The PDK used here is IHP SG13G2 with a modified .lib file: the timing, capacitance and power values were changed, while the .lef, .gds and wire RC files are unchanged. All results below are for the modified .lib, and differ from what the original PDK gives.

--- src/rtl/mem_access_unit.sv ---
// Memory stage: word access to on-chip RAM with programmable wait states.
// Ports: MemRead/MemWrite/addr/wdata in; rdata, ready, busy, err out.
module mem_access_unit #(
  parameter int DATA_W  = 16,
  parameter int ADDR_W  = 16,
  parameter int MEM_AW  = 8,
  parameter int LATENCY = 3
) (
  input  logic              clk,
  input  logic              rst_n,
  input  logic              MemRead,
  input  logic              MemWrite,
  input  logic [ADDR_W-1:0] addr,
  input  logic [DATA_W-1:0] wdata,
  output logic [DATA_W-1:0] rdata,
  output logic              ready,
  output logic              busy,
  output logic              err
);

  localparam int DEPTH = 2 ** MEM_AW;
  localparam logic [3:0] CNT_INIT = 4'(LATENCY - 1);

  typedef enum logic [1:0] {
    IDLE,
    ACCESS,
    DONE
  } state_t;

  state_t state_q, state_d;
  logic [3:0] cnt_q, cnt_d;
  logic we_q, we_d;
  logic [MEM_AW-1:0] idx_q, idx_d;
  logic [DATA_W-1:0] wdat_q, wdat_d;
  logic [DATA_W-1:0] rdata_q;
  logic ready_q, ready_d;
  logic err_q, err_d;
  logic commit;

  logic [DATA_W-1:0] mem [DEPTH];

  // Upper address bits alias onto the RAM.
  logic unused_addr;
  assign unused_addr = ^addr[ADDR_W-1:MEM_AW];

  always_comb begin
    state_d = state_q;
    cnt_d   = cnt_q;
    we_d    = we_q;
    idx_d   = idx_q;
    wdat_d  = wdat_q;
    ready_d = 1'b0;
    err_d   = 1'b0;
    commit  = 1'b0;
    unique case (state_q)
      IDLE: begin
        if (MemRead && MemWrite) begin
          err_d = 1'b1;
        end else if (MemRead || MemWrite) begin
          we_d    = MemWrite;
          idx_d   = addr[MEM_AW-1:0];
          wdat_d  = wdata;
          cnt_d   = CNT_INIT;
          state_d = ACCESS;
        end
      end
      ACCESS: begin
        if (cnt_q != 4'd0) begin
          cnt_d = cnt_q - 4'd1;
        end else begin
          commit  = 1'b1;
          ready_d = 1'b1;
          state_d = DONE;
        end
      end
      DONE: begin
        state_d = IDLE;
      end
      default: begin
        state_d = IDLE;
      end
    endcase
  end

  always_ff @(posedge clk or negedge rst_n) begin
    if (!rst_n) begin
      state_q <= IDLE;
      cnt_q   <= '0;
      we_q    <= 1'b0;
      idx_q   <= '0;
      wdat_q  <= '0;
      ready_q <= 1'b0;
      err_q   <= 1'b0;
    end else begin
      state_q <= state_d;
      cnt_q   <= cnt_d;
      we_q    <= we_d;
      idx_q   <= idx_d;
      wdat_q  <= wdat_d;
      ready_q <= ready_d;
      err_q   <= err_d;
    end
  end

  always_ff @(posedge clk or negedge rst_n) begin
    if (!rst_n) begin
      rdata_q <= '0;
    end else if (commit && !we_q) begin
      rdata_q <= mem[idx_q];
    end
  end

  // RAM is not reset; commit is gated by state so reset cancels a pending write.
  always_ff @(posedge clk) begin
    if (commit && we_q) begin
      mem[idx_q] <= wdat_q;
    end
  end

  assign rdata = rdata_q;
  assign ready = ready_q;
  assign err   = err_q;
  assign busy  = (state_q != IDLE);

endmodule

--- config.mk ---
export PLATFORM = ihp-sg13g2
export DESIGN_NAME = mem_access_unit
export DESIGN_NICKNAME = d
export VERILOG_FILES = /design/src/rtl/mem_access_unit.sv
export SDC_FILE = /design/constraint.sdc
export NUM_CORES = 2
export LEC_CHECK = 0
export BUFFER_PORTS_ARGS = -buffer_cell sg13g2_buf_2
export CORE_ASPECT_RATIO = 0.8
export CORE_MARGIN = 20
export CORE_UTILIZATION = 51
export DETAILED_ROUTE_END_ITERATION = 10
export LIB_FILES = /design/modified/sg13g2_stdcell_typ_1p20V_25C.lib
export PLACE_DENSITY = 0.73
export REMOVE_ABC_BUFFERS = 1
export SKIP_CTS_REPAIR_TIMING = 1
export SLEW_MARGIN = 0
export SYNTH_ARGS = -nofsm -noshare
export SYNTH_HDL_FRONTEND = slang
export SYNTH_SLANG_ARGS = --single-unit
--- constraint.sdc ---
create_clock -name clk -period 2.2 [get_ports clk]
set_clock_uncertainty 0.1 [all_clocks]
set_input_delay 0.22 -clock clk [delete_from_list [all_inputs] [get_ports clk]]
set_output_delay 0.22 -clock clk [all_outputs]
set_load 0.02 [all_outputs]
--- ihp-sg13g2_excerpts/config.mk ---
# Some lines of ihp-sg13g2/config.mk
# The design's config.mk overrides what is set with ?=.
export DONT_USE_CELLS += \
sg13g2_lgcp_1 \
sg13g2_sighold \
sg13g2_slgcp_1 \
sg13g2_dfrbp_2
export IO_PLACER_V ?= Metal2
export IO_PLACER_H ?= Metal3
export CORE_MARGIN ?= 17.5
export PLACE_DENSITY ?= 0.65
export MIN_ROUTING_LAYER    ?= Metal2
export MAX_ROUTING_LAYER    ?= Metal5
--- ihp-sg13g2_excerpts/tech.lef ---
# Some lines of ihp-sg13g2/lef/sg13g2_tech.lef
LAYER Metal2
  TYPE ROUTING ;
  DIRECTION VERTICAL ;
  PITCH 0.48 ;
  WIDTH 0.20 ;
END Metal2
LAYER Metal3
  TYPE ROUTING ;
  DIRECTION HORIZONTAL ;
  PITCH 0.42 ;
  WIDTH 0.20 ;
END Metal3
LAYER Metal4
  TYPE ROUTING ;
  DIRECTION VERTICAL ;
  PITCH 0.48 ;
  WIDTH 0.20 ;
END Metal4
LAYER Metal5
  TYPE ROUTING ;
  DIRECTION HORIZONTAL ;
  PITCH 0.42 ;
  WIDTH 0.20 ;
END Metal5
# Some lines of ihp-sg13g2/lef/sg13g2_stdcell.lef
SITE CoreSite
  CLASS CORE ;
  SIZE 0.48 BY 3.78 ;
END CoreSite
--- ihp-sg13g2_excerpts/setRC.tcl ---
# Some lines of ihp-sg13g2/setRC.tcl
# kohm/um and pF/um, for estimates until the routed wires are extracted.
set_layer_rc -layer Metal2 -resistance 2.53519E-03 -capacitance 1.69121E-04
set_layer_rc -layer Metal3 -resistance 1.54329E-03 -capacitance 1.82832E-04
set_layer_rc -layer Metal4 -resistance 6.31424E-04 -capacitance 1.66454E-04
set_layer_rc -layer Metal5 -resistance 6.84051E-04 -capacitance 8.57431E-05
set_wire_rc -signal -resistance 2.07259E-03 -capacitance 1.73072E-04
set_wire_rc -clock -resistance 2.48603E-03 -capacitance 1.44812E-04
--- ihp-sg13g2_excerpts/modified/cells.lib ---
/* Modified .lib (not the original IHP SG13G2 values) */
/* An excerpt, not the whole library; the values are the modified ones that the flow read. It holds,
   for a selection of cell families, the type with the most total area after synthesis. Some cells
   of the worst setup path after synthesis are included. Delay tables are given for some arcs of
   that path, cut to the rows and columns near its slews and loads. Where several tables fit an
   arc's edges, the slowest sets its delay; tables that set no delay on this path are left out. The
   other tables are samples, cut to their first index points. Everything else is left out. */
/* /design/modified/sg13g2_stdcell_typ_1p20V_25C.lib (modified) */
library (sg13g2_stdcell_typ_1p20V_25C) {
  delay_model : table_lookup;
  capacitive_load_unit (1,pf);
  leakage_power_unit : "1pW";
  time_unit : "1ns";
  voltage_unit : "1V";
  nom_voltage : 1.2;
  power_lut_template (POWER_7x7ds1) {
    variable_1 : input_transition_time;
    variable_2 : total_output_net_capacitance;
  }
  lu_table_template (TIMING_DELAY_7x7ds1) {
    variable_1 : input_net_transition;
    variable_2 : total_output_net_capacitance;
  }
  power_lut_template (passive_POWER_7x1ds1) {
    variable_1 : input_transition_time;
  }
  cell (sg13g2_a22oi_1) {
    area : 10.8486;
    cell_leakage_power : 97.2055;
    pin (Y) {
      direction : "output";
      function : "!((A1*A2)+(B1*B2))";
      timing () {
        related_pin : "A1";
        timing_sense : negative_unate;
        timing_type : combinational;
        cell_rise (TIMING_DELAY_7x7ds1) {
          index_1 ("0.0186, 0.0966");
          index_2 ("0.001, 0.0234, 0.039");
          values ( \
            "0.0465048, 0.159573, 0.237137", \
            "0.0705441, 0.188216, 0.266101" \
          );
        }
      }
    }
    pin (A1) {
      direction : "input";
      capacitance : 0.00248289;
      rise_capacitance : 0.00246446;
      fall_capacitance : 0.00250132;
    }
    pin (A2) {
      direction : "input";
      capacitance : 0.00247655;
      rise_capacitance : 0.00251765;
      fall_capacitance : 0.00243546;
    }
    pin (B1) {
      direction : "input";
      capacitance : 0.0024303;
      rise_capacitance : 0.00254004;
      fall_capacitance : 0.00232056;
    }
    pin (B2) {
      direction : "input";
      capacitance : 0.00241231;
      rise_capacitance : 0.00246303;
      fall_capacitance : 0.0023616;
    }
  }
  cell (sg13g2_and2_1) {
    area : 9.072;
    cell_leakage_power : 111.464;
    pin (X) {
      direction : "output";
      function : "(A*B)";
    }
    pin (A) {
      direction : "input";
      capacitance : 0.0019832;
      rise_capacitance : 0.00198461;
      fall_capacitance : 0.00198178;
    }
    pin (B) {
      direction : "input";
      capacitance : 0.00197817;
      rise_capacitance : 0.00201981;
      fall_capacitance : 0.00193654;
    }
  }
  cell (sg13g2_and2_2) {
    area : 10.8864;
    pin (X) {
      direction : "output";
      function : "(A*B)";
      timing () {
        related_pin : "B";
        timing_sense : positive_unate;
        timing_type : combinational;
        cell_rise (TIMING_DELAY_7x7ds1) {
          index_1 ("0.0186, 0.0966");
          index_2 ("0.001, 0.0468, 0.078");
          values ( \
            "0.0665139, 0.126448, 0.160349", \
            "0.0923892, 0.152867, 0.18681" \
          );
        }
      }
    }
    pin (A) {
      direction : "input";
      capacitance : 0.00198014;
      rise_capacitance : 0.00198326;
      fall_capacitance : 0.00197701;
    }
    pin (B) {
      direction : "input";
      capacitance : 0.00199151;
      rise_capacitance : 0.0020369;
      fall_capacitance : 0.00194612;
    }
  }
  cell (sg13g2_buf_16) {
    area : 45.36;
    cell_leakage_power : 1108.31;
    pin (X) {
      direction : "output";
      function : "A";
      timing () {
        related_pin : "A";
        timing_sense : positive_unate;
        timing_type : combinational;
        cell_rise (TIMING_DELAY_7x7ds1) {
          index_1 ("0.0186, 0.0966, 0.174");
          index_2 ("0.001, 0.3744");
          values ( \
            "0.0509323, 0.118247", \
            "0.0851851, 0.153586", \
            "0.107404, 0.177639" \
          );
        }
      }
      internal_power () {
        related_pin : "A";
        rise_power (POWER_7x7ds1) {
          index_1 ("0.0186, 0.0966");
          index_2 ("0.001, 0.3744");
          values ( \
            "0.0629928, 0.0701006", \
            "0.0620023, 0.0669357" \
          );
        }
      }
    }
    pin (A) {
      direction : "input";
      capacitance : 0.0160269;
      rise_capacitance : 0.0162957;
      fall_capacitance : 0.0157582;
    }
  }
  cell (sg13g2_dfrbpq_1) {
    area : 48.9888;
    cell_leakage_power : 336.941;
    pin (Q) {
      direction : "output";
      function : "IQ";
      timing () {
        related_pin : "CLK";
        timing_sense : non_unate;
        timing_type : rising_edge;
        cell_fall (TIMING_DELAY_7x7ds1) {
          index_1 ("0.0186, 0.0966, 0.174");
          index_2 ("0.001, 0.0234");
          values ( \
            "0.128057, 0.173568", \
            "0.159272, 0.204888", \
            "0.180257, 0.225849" \
          );
        }
      }
    }
    pin (CLK) {
      direction : "input";
      capacitance : 0.00271429;
      rise_capacitance : 0.00290996;
      fall_capacitance : 0.002486;
      internal_power () {
        rise_power (passive_POWER_7x1ds1) {
          index_1 ("0.0186, 0.0966");
          values ( \
            "0.00916884, 0.00884821" \
          );
        }
      }
    }
    pin (D) {
      direction : "input";
      capacitance : 0.00139123;
      rise_capacitance : 0.00138134;
      fall_capacitance : 0.00140113;
    }
    pin (RESET_B) {
      direction : "input";
      capacitance : 0.00498493;
      rise_capacitance : 0.00499466;
      fall_capacitance : 0.00497681;
    }
    ff (IQ,IQN) {
      clear : "RESET_B'";
      clocked_on : "CLK";
      next_state : "D";
    }
  }
  cell (sg13g2_inv_1) {
    area : 5.4432;
    cell_leakage_power : 35.9118;
    pin (Y) {
      direction : "output";
      function : "!(A)";
      timing () {
        related_pin : "A";
        timing_sense : negative_unate;
        timing_type : combinational;
        cell_rise (TIMING_DELAY_7x7ds1) {
          index_1 ("0.0186, 0.0966");
          index_2 ("0.001, 0.0234");
          values ( \
            "0.01748, 0.0721624", \
            "0.0338584, 0.108272" \
          );
        }
      }
    }
    pin (A) {
      direction : "input";
      capacitance : 0.00223661;
      rise_capacitance : 0.00227698;
      fall_capacitance : 0.00219625;
    }
  }
  cell (sg13g2_mux2_1) {
    area : 18.144;
    cell_leakage_power : 152.73;
    pin (X) {
      direction : "output";
      function : "(!S*A0)+(S*A1)";
      internal_power () {
        related_pin : "S";
        rise_power (POWER_7x7ds1) {
          index_1 ("0.0186, 0.0966, 0.174");
          index_2 ("0.001, 0.0234, 0.039");
          values ( \
            "0.00744295, 0.00775504, 0.00777759", \
            "0.00736805, 0.00766432, 0.00771221", \
            "0.00734247, 0.00758068, 0.00763119" \
          );
        }
      }
    }
    pin (A0) {
      direction : "input";
      capacitance : 0.00264152;
      rise_capacitance : 0.00268186;
      fall_capacitance : 0.00260118;
    }
    pin (A1) {
      direction : "input";
      capacitance : 0.00274038;
      rise_capacitance : 0.00278056;
      fall_capacitance : 0.0027002;
    }
    pin (S) {
      direction : "input";
      capacitance : 0.00479779;
      rise_capacitance : 0.00484176;
      fall_capacitance : 0.00475383;
    }
  }
  cell (sg13g2_mux2_2) {
    area : 19.9584;
    pin (X) {
      direction : "output";
      function : "(!S*A0)+(S*A1)";
      timing () {
        related_pin : "S";
        timing_sense : negative_unate;
        timing_type : combinational;
        when : "(A0 * !A1)";
        cell_fall (TIMING_DELAY_7x7ds1) {
          index_1 ("0.0186, 0.0966");
          index_2 ("0.001, 0.0468");
          values ( \
            "0.169558, 0.252867", \
            "0.204916, 0.288493" \
          );
        }
      }
    }
    pin (A0) {
      direction : "input";
      capacitance : 0.00263348;
      rise_capacitance : 0.00267097;
      fall_capacitance : 0.00259597;
    }
    pin (A1) {
      direction : "input";
      capacitance : 0.00273151;
      rise_capacitance : 0.00276914;
      fall_capacitance : 0.00269388;
    }
    pin (S) {
      direction : "input";
      capacitance : 0.00479007;
      rise_capacitance : 0.00483417;
      fall_capacitance : 0.00474596;
    }
  }
  cell (sg13g2_nand2_2) {
    area : 10.8864;
    pin (Y) {
      direction : "output";
      function : "!(A*B)";
      timing () {
        related_pin : "A";
        timing_sense : negative_unate;
        timing_type : combinational;
        cell_fall (TIMING_DELAY_7x7ds1) {
          index_1 ("0.0186, 0.0966");
          index_2 ("0.001, 0.0468, 0.078");
          values ( \
            "0.026371, 0.122063, 0.185236", \
            "0.046231, 0.161391, 0.225331" \
          );
        }
      }
    }
    pin (A) {
      direction : "input";
      capacitance : 0.00503246;
      rise_capacitance : 0.0051158;
      fall_capacitance : 0.00494913;
    }
    pin (B) {
      direction : "input";
      capacitance : 0.00514182;
      rise_capacitance : 0.00535708;
      fall_capacitance : 0.00492655;
    }
  }
  cell (sg13g2_nand3_1) {
    area : 9.072;
    cell_leakage_power : 76.7226;
    pin (Y) {
      direction : "output";
      function : "!(A*B*C)";
    }
    pin (A) {
      direction : "input";
      capacitance : 0.00259179;
      rise_capacitance : 0.00262417;
      fall_capacitance : 0.00255942;
    }
    pin (B) {
      direction : "input";
      capacitance : 0.00270854;
      rise_capacitance : 0.00280342;
      fall_capacitance : 0.00261366;
    }
    pin (C) {
      direction : "input";
      capacitance : 0.00268125;
      rise_capacitance : 0.00279023;
      fall_capacitance : 0.00257228;
    }
  }
  cell (sg13g2_nor2_1) {
    area : 7.2576;
    cell_leakage_power : 56.388;
    pin (Y) {
      direction : "output";
      function : "!(A+B)";
    }
    pin (A) {
      direction : "input";
      capacitance : 0.0026758;
      rise_capacitance : 0.00265072;
      fall_capacitance : 0.00270088;
    }
    pin (B) {
      direction : "input";
      capacitance : 0.00256877;
      rise_capacitance : 0.00263364;
      fall_capacitance : 0.0025039;
    }
  }
  cell (sg13g2_nor2_2) {
    area : 10.8864;
    pin (Y) {
      direction : "output";
      function : "!(A+B)";
      timing () {
        related_pin : "B";
        timing_sense : negative_unate;
        timing_type : combinational;
        cell_rise (TIMING_DELAY_7x7ds1) {
          index_1 ("0.0186, 0.0966");
          index_2 ("0.001, 0.0234");
          values ( \
            "0.0310609, 0.0993172", \
            "0.0515849, 0.133242" \
          );
        }
      }
    }
    pin (A) {
      direction : "input";
      capacitance : 0.00510692;
      rise_capacitance : 0.00506669;
      fall_capacitance : 0.00514716;
    }
    pin (B) {
      direction : "input";
      capacitance : 0.0049318;
      rise_capacitance : 0.00506099;
      fall_capacitance : 0.00480261;
    }
  }
  cell (sg13g2_o21ai_1) {
    area : 9.072;
    cell_leakage_power : 98.7792;
    pin (Y) {
      direction : "output";
      function : "!((A1+A2)*B1)";
      timing () {
        related_pin : "A1";
        timing_sense : negative_unate;
        timing_type : combinational;
        cell_rise (TIMING_DELAY_7x7ds1) {
          index_1 ("0.0186, 0.0966, 0.174");
          index_2 ("0.001, 0.0234");
          values ( \
            "0.0441154, 0.147594", \
            "0.0629299, 0.168981", \
            "0.0751634, 0.187285" \
          );
        }
      }
    }
    pin (A1) {
      direction : "input";
      capacitance : 0.00249495;
      rise_capacitance : 0.00256349;
      fall_capacitance : 0.0024264;
    }
    pin (A2) {
      direction : "input";
      capacitance : 0.00247204;
      rise_capacitance : 0.00261038;
      fall_capacitance : 0.00233371;
    }
    pin (B1) {
      direction : "input";
      capacitance : 0.00237513;
      rise_capacitance : 0.00244172;
      fall_capacitance : 0.00230853;
    }
  }
  cell (sg13g2_or3_1) {
    area : 12.7008;
    cell_leakage_power : 59.7423;
    pin (X) {
      direction : "output";
      function : "(A+B+C)";
      timing () {
        related_pin : "A";
        timing_sense : positive_unate;
        timing_type : combinational;
        cell_rise (TIMING_DELAY_7x7ds1) {
          index_1 ("0.0186, 0.0966, 0.174");
          index_2 ("0.001, 0.0234, 0.039");
          values ( \
            "0.0619741, 0.126909, 0.168871", \
            "0.101224, 0.166538, 0.208461", \
            "0.127909, 0.194271, 0.236158" \
          );
        }
      }
    }
    pin (A) {
      direction : "input";
      capacitance : 0.00230886;
      rise_capacitance : 0.00231828;
      fall_capacitance : 0.00229946;
    }
    pin (B) {
      direction : "input";
      capacitance : 0.00224959;
      rise_capacitance : 0.0022823;
      fall_capacitance : 0.00221688;
    }
    pin (C) {
      direction : "input";
      capacitance : 0.00213874;
      rise_capacitance : 0.00222446;
      fall_capacitance : 0.00205303;
    }
  }
  cell (sg13g2_tiehi) {
    area : 7.2576;
    cell_leakage_power : 34.259;
    pin (L_HI) {
      direction : "output";
      function : "1";
    }
  }
  cell (sg13g2_xor2_1) {
    area : 14.5152;
    cell_leakage_power : 110.89;
    pin (X) {
      direction : "output";
      function : "(A^B)";
      timing () {
        related_pin : "A";
        timing_sense : non_unate;
        timing_type : combinational;
        cell_rise (TIMING_DELAY_7x7ds1) {
          index_1 ("0.0186, 0.0966, 0.174");
          index_2 ("0.001, 0.0234");
          values ( \
            "0.062837, 0.204014", \
            "0.0934534, 0.239431", \
            "0.11219, 0.269244" \
          );
        }
      }
    }
    pin (A) {
      direction : "input";
      capacitance : 0.00471112;
      rise_capacitance : 0.00476719;
      fall_capacitance : 0.00465504;
    }
    pin (B) {
      direction : "input";
      capacitance : 0.0042112;
      rise_capacitance : 0.00427775;
      fall_capacitance : 0.00414465;
    }
  }
}
Results with the modified .lib:
; Word level (Yosys, flattened, before mapping)
; Memory sizes are Yosys's and may differ from the RTL's. A register that Yosys moved wholly into a read port is not among the register bits.
; Cells that the tools add are included.
[word_totals]
register_bits = 33
mem_bits_rw = 4096
inputBits = 36
output_inout_bits = 19
word_cells = 42
memories = 1
[classes]
add_sub_neg = 1
eq_ne = 5
n_mux = 14
bitwise_logic = 1
n_reduce_logical = 13
[memory_table]
columns = name, words, word_bits, read_ports, rd_ports_with_merged_regs, write_ports, line_no
row1 = mem, 256, 16, 1, 1, 1, 40  ; logic [DATA_W-1:0] mem [DEPTH];
[op_table]
columns = op, count
row1 = 2-to-1 mux 4 bit, 3
row2 = "!= test 2 bit, second input constant", 4
row3 = case mux 4 bit (2 select lines), 1
row4 = 2-to-1 mux 1 bit, 6
row5 = 2-to-1 mux 2 bit, 3
row6 = AND reduction 3 bit, 2
row7 = case mux 2 bit (2 select lines), 1
row8 = AND reduction 4 bit, 1
row9 = nonzero test 2 bit, 2
row10 = nonzero test 4 bit, 1
row11 = "subtractor 4 x 1 -> 4 bit, second input constant", 1
row12 = logical AND 1 bit, 3
row13 = "equality test 2 x 1 -> 1 bit, second input constant", 1
row14 = zero test 1 bit, 2
row15 = zero test 2 bit, 1
row16 = logical OR 1 bit, 1
row17 = inverter 1 bit, 1

; Logic depth before layout (Yosys ltp)
[depth]
ltp_word = 6
ltp_mapped = 14
ltp_nobuf = 7

; Least setup slack after synthesis
; OpenSTA, ideal clock, no wires.
[synth_path]
path_type = reg-to-reg
startpoint = register cnt_q[0]
endpoint = memory mem[128][10]
setup_time_ns = 0.103
arrival_time_ns = 1.323
required_ns = 1.997
path_slack_ns = 0.675
path_stages_with_launch = 15
n_path_buf = 8
period_less_slack_ns = 1.525
path_cell_list = dfrbpq_1 buf_16 nor4_2 and2_1 buf_8 and2_2 buf_16 buf_16 nand2_2 buf_8 buf_16 nor2_2 buf_8 buf_16 mux2_2
[synth_via]
elab_chain_cells = 6
[synth_rtl]
columns = element, line_no
row1 = start: declaration, 31  ; logic [3:0] cnt_q, cnt_d;
row2 = start signal: assignment, 96  ; cnt_q <= cnt_d;
row3 = nonzero test 4 bit, 68  ; if (cnt_q != 4'd0) begin
row4 = 2-to-1 mux 1 bit, 68
row5 = 2-to-1 mux 1 bit, 55  ; unique case (state_q)
row6 = net commit, 38  ; logic commit;
row7 = logical AND 1 bit, 115  ; if (commit && we_q) begin
row8 = 2-to-1 mux 1 bit, 115
row9 = 2-to-1 mux 1 bit (implied by the code), 116  ; mem[idx_q] <= wdat_q;
row10 = end: declaration, 40
; The timed path passes the listed nets, and every way through them passes these cells.

; Use of the excerpt's cells after synthesis
[synth_cells_by_type]
columns = cell_type, count, total_area_um2
row1 = dfrbpq_1, 4145, 203058.6
row2 = mux2_1, 3345, 60691.7
row3 = mux2_2, 956, 19080.2
row4 = buf_16, 237, 10750.3
row5 = nor2_1, 222, 1611.2
row6 = a22oi_1, 134, 1453.7
row7 = nor2_2, 104, 1132.2
row8 = o21ai_1, 93, 843.7
row9 = nand3_1, 85, 771.1
row10 = and2_1, 31, 281.2
row11 = nand2_2, 16, 174.2
row12 = inv_1, 30, 163.3
row13 = or3_1, 9, 114.3
row14 = xor2_1, 1, 14.5
row15 = and2_2, 1, 10.9
row16 = tiehi, 1, 7.3
row17 = other types (20), 2759, 63674.6
row18 = total, 12169, 363832.9

; Cell delays on the worst setup path before layout
; OpenSTA, ideal clock, no wires.
[synth_launch]
path_type = reg-to-reg
launch_clock_arrival_ns = 0.0000
[synth_arcs]
columns = cell_type, pins, edge_in_out, input_transition_ns, output_load_pF, cell_delay_ns
row1 = dfrbpq_1, CLK -> Q, rise -> fall, 0.0000, 0.0158, 0.1506
row2 = buf_16, A -> X, fall -> fall, 0.0471, 0.0145, 0.0720
row3 = nor4_2, A -> Y, fall -> rise, 0.0180, 0.0089, 0.1583
row4 = and2_1, B -> X, rise -> rise, 0.1361, 0.0082, 0.1040
row5 = buf_8, A -> X, rise -> rise, 0.0375, 0.0054, 0.0608
row6 = and2_2, B -> X, rise -> rise, 0.0158, 0.0163, 0.0856
row7 = buf_16, A -> X, rise -> rise, 0.0396, 0.0472, 0.0685
row8 = buf_16, A -> X, rise -> rise, 0.0242, 0.0512, 0.0624
row9 = nand2_2, A -> Y, rise -> fall, 0.0244, 0.0079, 0.0425
row10 = buf_8, A -> X, fall -> fall, 0.0357, 0.0308, 0.0744
row11 = buf_16, A -> X, fall -> fall, 0.0251, 0.0480, 0.0679
row12 = nor2_2, B -> Y, fall -> rise, 0.0229, 0.0082, 0.0543
row13 = buf_8, A -> X, rise -> rise, 0.0538, 0.0454, 0.0823
row14 = buf_16, A -> X, rise -> rise, 0.0339, 0.0483, 0.0662
row15 = mux2_2, S -> X, rise -> fall, 0.0242, 0.0014, 0.1728
[synth_path_end]
arrival_time_ns = 1.3226
required_ns = 1.9971
path_slack_ns = 0.6746

Results with the modified .lib:
==> impl_metrics.ini <==
[status]
status = finished with violations
violations = max-fanout violations, negative setup slack

[grt]
metal3_usage = 0.245
grt_use_metal4 = 0.00701
busiest_layer = Metal2
antenna_found_initial = 13
grt_pass1_wl_um = 1140000
grtUsagemetal2 = 0.274
grt.overflow.total = 0
grt_pass1_vias = 124322
grt_max_degree = 17
grtUsageTotal = 0.132

[setup_path]
cp.arrival_ps = 2550
worstSetupPathType = flip-flop to flip-flop
worstSetupEndpointType = flip-flop
worst_ep_required_time_ps = 2510
path_max_fanout = 8
startpoint_type = flip-flop

[timing]
tightest_slew_ps = 891
slew_violations = 0
fin_crit_sh = 1.02
drv_fanout = 6
finalHoldViolations = 0
fin_crit_ps = 2240
fmax_mhz = 447
setup_viol = 3
final.setup.worst_slack_ps = -38.3
rsz0062_at_grt = yes
relSlewSlack = 0.645

[yosys]
synth_top_cell_by_area = dfrbpq_1
synth_area_leaders = dfrbpq_1 56%, mux2_1 17%, mux4_1 12%
netlist.area_leader.share = 0.558
synth_cell_types = 36
synth.ff_latch_count = 4145
synth_warnings = 1
syn_area_per_cell_sq_um = 29.9
yosysSeqAreaShare = 0.558
syn_inst = 12169
synth_area_sq_mm = 0.364

[finish]
fillers = 31533
finalNetCount = 18425
synthToLayoutAreaGrowth_pct = 19.4
layout_commonest_cell = dfrbpq_1
final_cell_mix = 4141 x dfrbpq_1, 4096 x tiehi, 3338 x mux2_1
drive_above_1_share = 0.189
postLayoutCoreUtil = 0.612

[min_path]
hold_class = flip-flop to flip-flop

[route]
post_drt_wl_per_cell_um = 45.0
wirelength_um = 828000
metal2Wirelength_um = 375000
vias = 115769
drtIter0Drc = 6713
dr.pass1.iters = 5
antenna_left = 0
drc = 0
route.metal4.wl_um = 28600
dr_wl_metal3_um = 417000
vias_per_cell = 6.29

[clock_tree]
cts_root_buf = buf_16
cts_inserted_buffers = 716
clk_pin_slew_ps = 20
tritoncts = built
clk_latency_ps = 510
cts.sinks = 4145
cts_htree_levels = 7
clk_path_buf_depth = 5

[placement]
hpwlAfterDp_um = 641000
port_buffers = 46
gp_congestion = 0.576

[power]
peakVddDrop_uv = 28600
powerDensity_mw_per_mm2 = 495
power_mw = 215
power.leakage_nw = 12900

[die]
initial_core_util = 0.512
tapcell.inserted = 0
fp-row-count = 199
dieArea_sq_mm = 0.783
die_h_um = 795
coreArea_sq_mm = 0.710
num_io_pins = 55
die_w_um = 984

[run]
drv_cap = 0
-- sequential cells by signal, indices dropped and copies added, names as in the netlist --
signal and flops:
state_q 2, wdat_q 16, ready 1, idx_q 8
cnt_q 4, we_q 1, mem 4096, err 1
rdata 16
-- path summary, 6_finish.rpt --
path | from | end | slack (ps) | cells after the start
setup reg to reg | idx_q[5] | rdata[3] | -40 | 12
max in group asynchronous | rst_n | idx_q[6] | 1140 | 4
hold / removal | cnt_q[1] | cnt_q[1] | 150 | 2
hold reg to reg | cnt_q[1] | cnt_q[1] | 150 | 2
min in group asynchronous | rst_n | rdata[12] | 320 | 2
setup / recovery | idx_q[5] | rdata[3] | -40 | 12
-- metal layers --
| layer | part of all wire | vias to the layer above |
|---|---|---|
| Metal5 | 0.0090 | - |
| Metal4 | 0.035 | 240 |
| Metal3 | 0.50 | 2589 |
| Metal2 | 0.45 | 55137 |
| Metal1 | - | 57803 |
-- synth_stat cells --
library cell,instances
buf_1,515
buf_4,217
xor2_1,1
nor3_1,47
mux2_2,956
nand2_2,16
buf_16,237
mux4_1,1108
and4_1,8
and3_1,9
dfrbpq_1,4145
or3_1,9
or2_1,11
nand2_1,98
or4_1,5
mux2_1,3345
nor2_1,222
nor2b_1,17
a22oi_1,134
buf_8,406
nor4_2,1
nand4_1,29
nor4_1,19
and2_2,1
nand2b_1,62
tiehi,1
and2_1,31
a21oi_1,44
nand3_1,85
a21o_1,13
o21ai_1,93
nor2_2,104
buf_2,100
inv_1,30
a221oi_1,47
nand3b_1,3
-- report_power, final --
| group | internal (mW) | switching [mW] | total [mW] |
|---|---|---|---|
| Combinational | 27.7 | 30.4 | 58.1 |
| Clock | 41.1 | 23.3 | 64.5 |
| Sequential | 90.0 | 2.38 | 92.4 |
| Total | 159 | 56.1 | 215 |
-- through the flow --
step	TNS [ps]	cells	setup WS [ps]	hold WS [ps]	instance area, sq um
6_report	-49.7	18403	-38.3	149	434000
5_1_grt	-280	18396	-103	1.21	434000
4_1_cts	-62010	18331	-504	-502	433000
3_5_place_dp	-13880	17606	-463	136	400000
3_3_place_gp	-20960	17606	-462	134	400000
2_1_floorplan	-	14789	-26310	122	365000
-- critical path, cell delays in order, from the launching register on --
cell	delay [ps]
dfrbpq_1	280
buf_4	190
buf_1	120
nand2_1	140
buf_8	120
buf_4	140
nor3_1	210
or4_1	220
nor3_1	80
nor3_2	260
buf_4	180
a21o_1	60
a22oi_1	40
-- logic make-up after synthesis --
kind of cell,count (synthesis),synth area share
AOI/OAI and AO/OA,331,0.00974
xor gates and xnor gates,1,0.0000399
buffers and inverters,1505,0.0777
DFF,4145,0.558
muxes,5409,0.335
other,1,0.0000199
and+or+nand+nor,777,0.0191
-- cell type report --
cell class                      instances  area [sq um]  share of cell area
Multi-Input combinational cell       6518        133000               0.305
Antenna cell                            7          38.1           0.0000877
Timing Repair Buffer                 2882         35900              0.0827
Clock inverter                          2          21.8           0.0000501
Sequential cell                      4145        203000               0.467
Inverter                               30           165            0.000380
Clock buffer                          723         32800              0.0755
Tie cell                             4096         29700              0.0684
Note: power is estimated with default switching activity, not from simulation.
